`src/rtl/rs232_pkg.sv`:
```
// rs232_pkg: parity mode constants and receiver state encoding shared by the rs232 receiver files
package rs232_pkg;
  localparam int PARITY_NONE = 0;
  localparam int PARITY_ODD = 1;
  localparam int PARITY_EVEN = 2;
  typedef enum logic [2:0] {S_IDLE, S_START, S_DATA, S_PARITY, S_STOP, S_WAIT_HIGH} rx_state_t;
endpackage

```
`src/rtl/rs232_rx_fifo.sv`:
```
// rs232_rx_fifo: first-word-fall-through receive FIFO with registered overrun pulse
module rs232_rx_fifo #(
  parameter int WIDTH = 10,
  parameter int DEPTH = 16
) (
  input  logic                     clock,
  input  logic                     resetn,
  input  logic                     push,
  input  logic [WIDTH-1:0]         wdata,
  input  logic                     ready,
  output logic [WIDTH-1:0]         head,
  output logic                     valid,
  output logic                     overrun,
  output logic [$clog2(DEPTH):0]   level
);
  localparam int AW = $clog2(DEPTH);
  logic [WIDTH-1:0] mem [DEPTH];
  logic [AW-1:0] wr_ptr, rd_ptr;
  logic full, pop, wr;
  assign valid = level != '0;
  assign full = level == (AW+1)'(DEPTH);
  assign pop = valid & ready;
  assign wr = push & (~full | pop);
  // empty FIFO presents zeros so the head fields read 0 out of reset
  assign head = valid ? mem[rd_ptr] : '0;
  always_ff @(posedge clock)
    if (wr) mem[wr_ptr] <= wdata;
  always_ff @(posedge clock or negedge resetn)
    if (!resetn) begin
      wr_ptr <= '0;
      rd_ptr <= '0;
      level <= '0;
      overrun <= 1'b0;
    end else begin
      wr_ptr <= wr_ptr + AW'(wr);
      rd_ptr <= rd_ptr + AW'(pop);
      level <= level + (AW+1)'(wr) - (AW+1)'(pop);
      overrun <= push & full & ~pop;
    end
endmodule

```
`src/rtl/rs232_receive_fifo.sv`:
```
// rs232_receive_fifo: oversampling RS-232 deserializer with parity/framing checks feeding a FWFT FIFO
module rs232_receive_fifo
  import rs232_pkg::*;
#(
  parameter int CLOCK_FREQ = 133000000,
  parameter int BAUD_RATE = 12000000,
  parameter int DATA_BITS = 8,
  parameter int PARITY = 0,
  parameter int STOP_BITS = 1,
  parameter int FIFO_DEPTH = 16
) (
  input  logic                         clock,
  input  logic                         resetn,
  input  logic                         rs232_txd,
  output logic [DATA_BITS-1:0]         data,
  output logic                         frame_error,
  output logic                         parity_error,
  output logic                         valid,
  input  logic                         ready,
  output logic                         overrun,
  output logic [$clog2(FIFO_DEPTH):0]  level
);
  localparam int DIV = (CLOCK_FREQ + BAUD_RATE / 2) / BAUD_RATE;
  localparam int HALF = DIV / 2;
  localparam int CW = $clog2(DIV);
  if (DIV < 4 || DATA_BITS < 5 || DATA_BITS > 9 || STOP_BITS < 1 || STOP_BITS > 2 || PARITY > 2 ||
      FIFO_DEPTH < 2 || (FIFO_DEPTH & (FIFO_DEPTH - 1)) != 0) begin : g_param_check
    $error("rs232_receive_fifo: illegal parameter combination");
  end
  rx_state_t state, state_nxt;
  logic [1:0] sync;
  logic rx, rx_d, fall, tick, push, par_err, frm_err, par_bad;
  logic [CW-1:0] cnt;
  logic [3:0] bit_idx;
  logic [DATA_BITS-1:0] shreg;
  assign rx = sync[1];
  assign fall = rx_d & ~rx;
  assign tick = cnt == '0;
  assign par_bad = ^shreg ^ rx ^ (PARITY == PARITY_ODD);
  always_comb begin
    state_nxt = state;
    push = 1'b0;
    case (state)
      S_IDLE:      state_nxt = fall ? S_START : S_IDLE;
      S_START:     if (tick) state_nxt = rx ? S_IDLE : S_DATA;
      S_DATA:      if (tick && bit_idx == 4'(DATA_BITS - 1))
                     state_nxt = PARITY != PARITY_NONE ? S_PARITY : S_STOP;
      S_PARITY:    if (tick) state_nxt = S_STOP;
      S_STOP:      if (tick && bit_idx == 4'(STOP_BITS - 1)) begin
                     push = 1'b1;
                     state_nxt = rx ? S_IDLE : S_WAIT_HIGH;
                   end
      S_WAIT_HIGH: state_nxt = rx ? S_IDLE : S_WAIT_HIGH;
      default:     state_nxt = S_IDLE;
    endcase
  end
  always_ff @(posedge clock or negedge resetn)
    if (!resetn) begin
      state <= S_IDLE;
      sync <= 2'b11;
      rx_d <= 1'b1;
      cnt <= '0;
      bit_idx <= '0;
      shreg <= '0;
      par_err <= 1'b0;
      frm_err <= 1'b0;
    end else begin
      state <= state_nxt;
      sync <= {sync[0], rs232_txd};
      rx_d <= rx;
      // first expiry lands mid start bit, later ones one bit period apart
      cnt <= state == S_IDLE ? CW'(HALF) : tick ? CW'(DIV - 1) : cnt - 1'b1;
      bit_idx <= state_nxt != state ? '0 : bit_idx + 4'(tick);
      shreg <= state == S_DATA && tick ? {rx, shreg[DATA_BITS-1:1]} : shreg;
      par_err <= state == S_IDLE ? 1'b0 : state == S_PARITY && tick ? par_bad : par_err;
      frm_err <= state == S_IDLE ? 1'b0 : state == S_STOP && tick ? frm_err | ~rx : frm_err;
    end
  rs232_rx_fifo #(.WIDTH(DATA_BITS + 2), .DEPTH(FIFO_DEPTH)) u_fifo (
    .clock   (clock),
    .resetn  (resetn),
    .push    (push),
    .wdata   ({frm_err | ~rx, par_err, shreg}),
    .ready   (ready),
    .head    ({frame_error, parity_error, data}),
    .valid   (valid),
    .overrun (overrun),
    .level   (level)
  );
endmodule

```
`config.mk`:
```
export PLATFORM = ihp-sg13g2
export DESIGN_NAME = rs232_receive_fifo
export DESIGN_NICKNAME = d
export VERILOG_FILES = /design/src/rtl/rs232_pkg.sv /design/src/rtl/rs232_rx_fifo.sv /design/src/rtl/rs232_receive_fifo.sv
export SDC_FILE = /design/constraint.sdc
export NUM_CORES = 1
export LEC_CHECK = 0
export BUFFER_PORTS_ARGS = -buffer_cell sg13g2_buf_4
export CORE_UTILIZATION = 35
export DETAILED_ROUTE_END_ITERATION = 10
export HOLD_SLACK_MARGIN = 0.03
export PLACE_DENSITY_LB_ADDON = 0.05
export SLEW_MARGIN = 15
export SYNTH_ARGS = -nofsm -noshare
export SYNTH_HDL_FRONTEND = slang
export SYNTH_HIERARCHICAL = 1
export SYNTH_SLANG_ARGS = --single-unit
export TNS_END_PERCENT = 20
```
`constraint.sdc`:
```
create_clock -name clock -period 2.5 [get_ports clock]
set_clock_uncertainty 0.2 [all_clocks]
set_input_delay 0.125 -clock clock [delete_from_list [all_inputs] [get_ports clock]]
set_output_delay 0.125 -clock clock [all_outputs]
set_load 0.005 [all_outputs]
```
==> metrics.csv <==
metric;value;unit
Layout Nets;940;
die area;0.0655;mm2
fin. max-slew vios;0;
P&R area growth vs syn;17.6;%
Final Non-Filler Cells;940;
RSZ-0062 raised after global routing;false;
DRT Pass-1 Iters;4;
core outline area;0.0483;mm2
yosys warns;4;
Boundary Pins;21;
CTS H-tree depth;5;
most common cell after layout, fill and taps aside;dfrbpq_1;
Worst Path Max Fanout;8;
routed length on Metal2;16.2;mm
CP startpoint;u_fifo/level[0];
Setup crit end kind;output pin;
reg2reg end;u_fifo/mem[6][2];
Setup TNS;0;ps
Num Clock Sinks;198;
status;finished, violations left;
final setup violation count;0;
Metal3 wire len;14.1;mm
Least-Margin Pin Slew;343;ps
DIE HEIGHT;256;um
Hold EP;frm_err;
reg2reg start;bit_idx[0];
Max Clk Rate;0.447;GHz
FILL cells;2834;
Cell Rows;58;
CTS tree;done;
max-fanout violation count;1;
power density over cell area;464;mW/mm2
Starting Density;35.4;%
DRC Markers;0;
routed length per instance;32.4;um
Final WS setup;263;ps
Buffers on Ports;20;
Worst-path clk slew;30;ps
Cell Area, Synth;0.0171;mm2
WP data arrival;1910;ps
flop2flop setup slack;470;ps
register area;0.00970;mm2
Final Hold Fails;0;
Slew headroom;86.3;%
initial DRC count;203;
crit start category;flop;
Final Power;9.33;mW
violated checks;max-fanout violations;
final WL;30.5;mm
Min-Delay Startpoint;frm_err;
Critical Path RT;2170;ps
largest net degree at the start of global routing;17;
RD Place Congestion;0.443;
grt total ovfl;0;
commonest cells after routing, fill and taps aside;dfrbpq_1, mux2_1, tiehi;
VDD IR max;4.45;mV
first-pass GRT wire length;46.3;mm
ANT nets after route;0;
Synth Register Bits;198;
die extent in x;256;um
Tot GR Track Use;6.28;%
WL Metal4;110;um
Hold Path Stages;2;
share of cells above drive strength 1;9.47;%
Synth Instances;675;
Yosys cell types;33;
Post-synth top flop;dfrbpq_1;
Seq/Total Area, Yosys;56.7;%
Clk Latency, worst-skew pair;370;ps
post-layout min period;2240;ps
crit path kind;reg2out;
fin crit share;89.5;%
initial antenna violation count;0;
post-CTS setup buffers;0;
Syn Area/Cell;25.3;um2
HPWL after DPL;22.4;mm
Cell Area, Placed;0.0185;mm2
clk buf depth;3;
Avg Vias per Cell;5.91;
pre-CTS WS;456;ps
CTS buffer count;49;
cells on worst reg2reg path;8;
vias;5556;
placed cell count;880;
Taps Inserted;0;
vias in the first global route;6309;
P_leak;1890;nW
clock root buffer;buf_8;
HP Class;reg2reg;
max_cap viols;0;
Inserted Diodes;0;
multi-input logic area;0.00659;mm2
post-route cell area;0.0201;mm2
-- cell families (layout without fill, tap and decap cells) --
logic type	count (synthesis)	in the layout	synth area share [%]
mux	218	218	27.8
flops	198	198	56.7
xor+xnor	23	23	1.95
other cells	1	160	0.0425
buf+inv	74	180	4.67
compound gates	57	57	3.17
simple gates	104	104	5.60
-- Yosys cell counts, types with 2 or more instances --
cell type  number  area share [%]
a21oi_1        21             1.1
a21oi_2         2            0.17
a221oi_1        2            0.17
and2_1          2            0.11
and3_1          4            0.30
buf_1          38             1.6
buf_2           7            0.37
buf_4           7            0.59
buf_8          13             1.8
dfrbpq_1      198              57
inv_1           8            0.25
mux2_1        178              19
mux4_1         40             8.9
nand2_1        19            0.81
nand2b_1       18            0.96
nand3_1        16            0.85
nand3b_1        2            0.15
nand4_1         5            0.32
nor2_1         14            0.59
nor2b_1        11            0.58
nor3_1          2            0.11
nor4_2          2            0.25
o21ai_1        31             1.6
or2_1           4            0.21
or2_2           2            0.13
xnor2_1        14             1.2
xor2_1          9            0.76
-- worst max-delay path, cell delays in order (launching register included) --
cell      delay (ps)
dfrbpq_1         230
nor4_2           260
buf_1            220
nor2b_1          200
inv_2            100
buf_1            190
o21ai_1          150
a21oi_1           80
buf_4             90
-- registers in the layout, indices dropped and copies added (netlist names) --
signal          count
bit_idx             4
cnt                 4
frm_err             1
par_err             1
rx_d                1
shreg               8
state               3
sync                2
u_fifo/level        5
u_fifo/mem        160
u_fifo/overrun      1
u_fifo/rd_ptr       4
u_fifo/wr_ptr       4
-- worst max path at each step --
stage | slack (ps) | to | depth (start not counted)
after detailed placement | 460 | u_fifo/mem[14][2] | 8
final | 260 | data[4] | 8
after global placement | 480 | u_fifo/mem[9][0] | 9
after floorplan | 740 | u_fifo/mem[11][0] | 10
after CTS | 210 | data[4] | 8
after global routing | 90 | data[4] | 8
-- final cells by class --
cell class              count  share of cell area, %
flip-flops and latches    198                   48.2
multi-input cells         402                   32.8
clock buffers              49                   7.48
tie cells                 160                   5.78
repair buffers            116                   5.32
inverters                   9                  0.253
clock inverters             6                  0.162
-- through the flow --
stage / utilization, % / hold WS (ps)
after detailed placement: 38.3 / 14.6
after global placement: 38.3 / 21.5
after global routing: 41.6 / 118
after CTS: 41.6 / 101
after floorplan: - / -24.2
final: 41.6 / 91.8
-- layer usage --
| metal | global-route usage [%] | share of wire, % | vias to the layer above |
|---|---|---|---|
| Metal5 | 0 | 0 | - |
| Metal4 | 0 | 0.36 | 0 |
| Metal3 | 10.6 | 46 | 22 |
| Metal2 | 14.9 | 53 | 2550 |
| Metal1 | - | - | 2984 |
-- report_power, final --
part,switching (mW),internal (mW)
Sequential,0.155,4.49
Clock,0.982,1.91
Combinational,0.714,1.08
-- timing repair --
action                    4_1_cts  5_1_grt
hold buffers                    5        0
gates resized for setup         0        0
hold endpoints to repair       20        0
(Power assumes the default switching activity.)
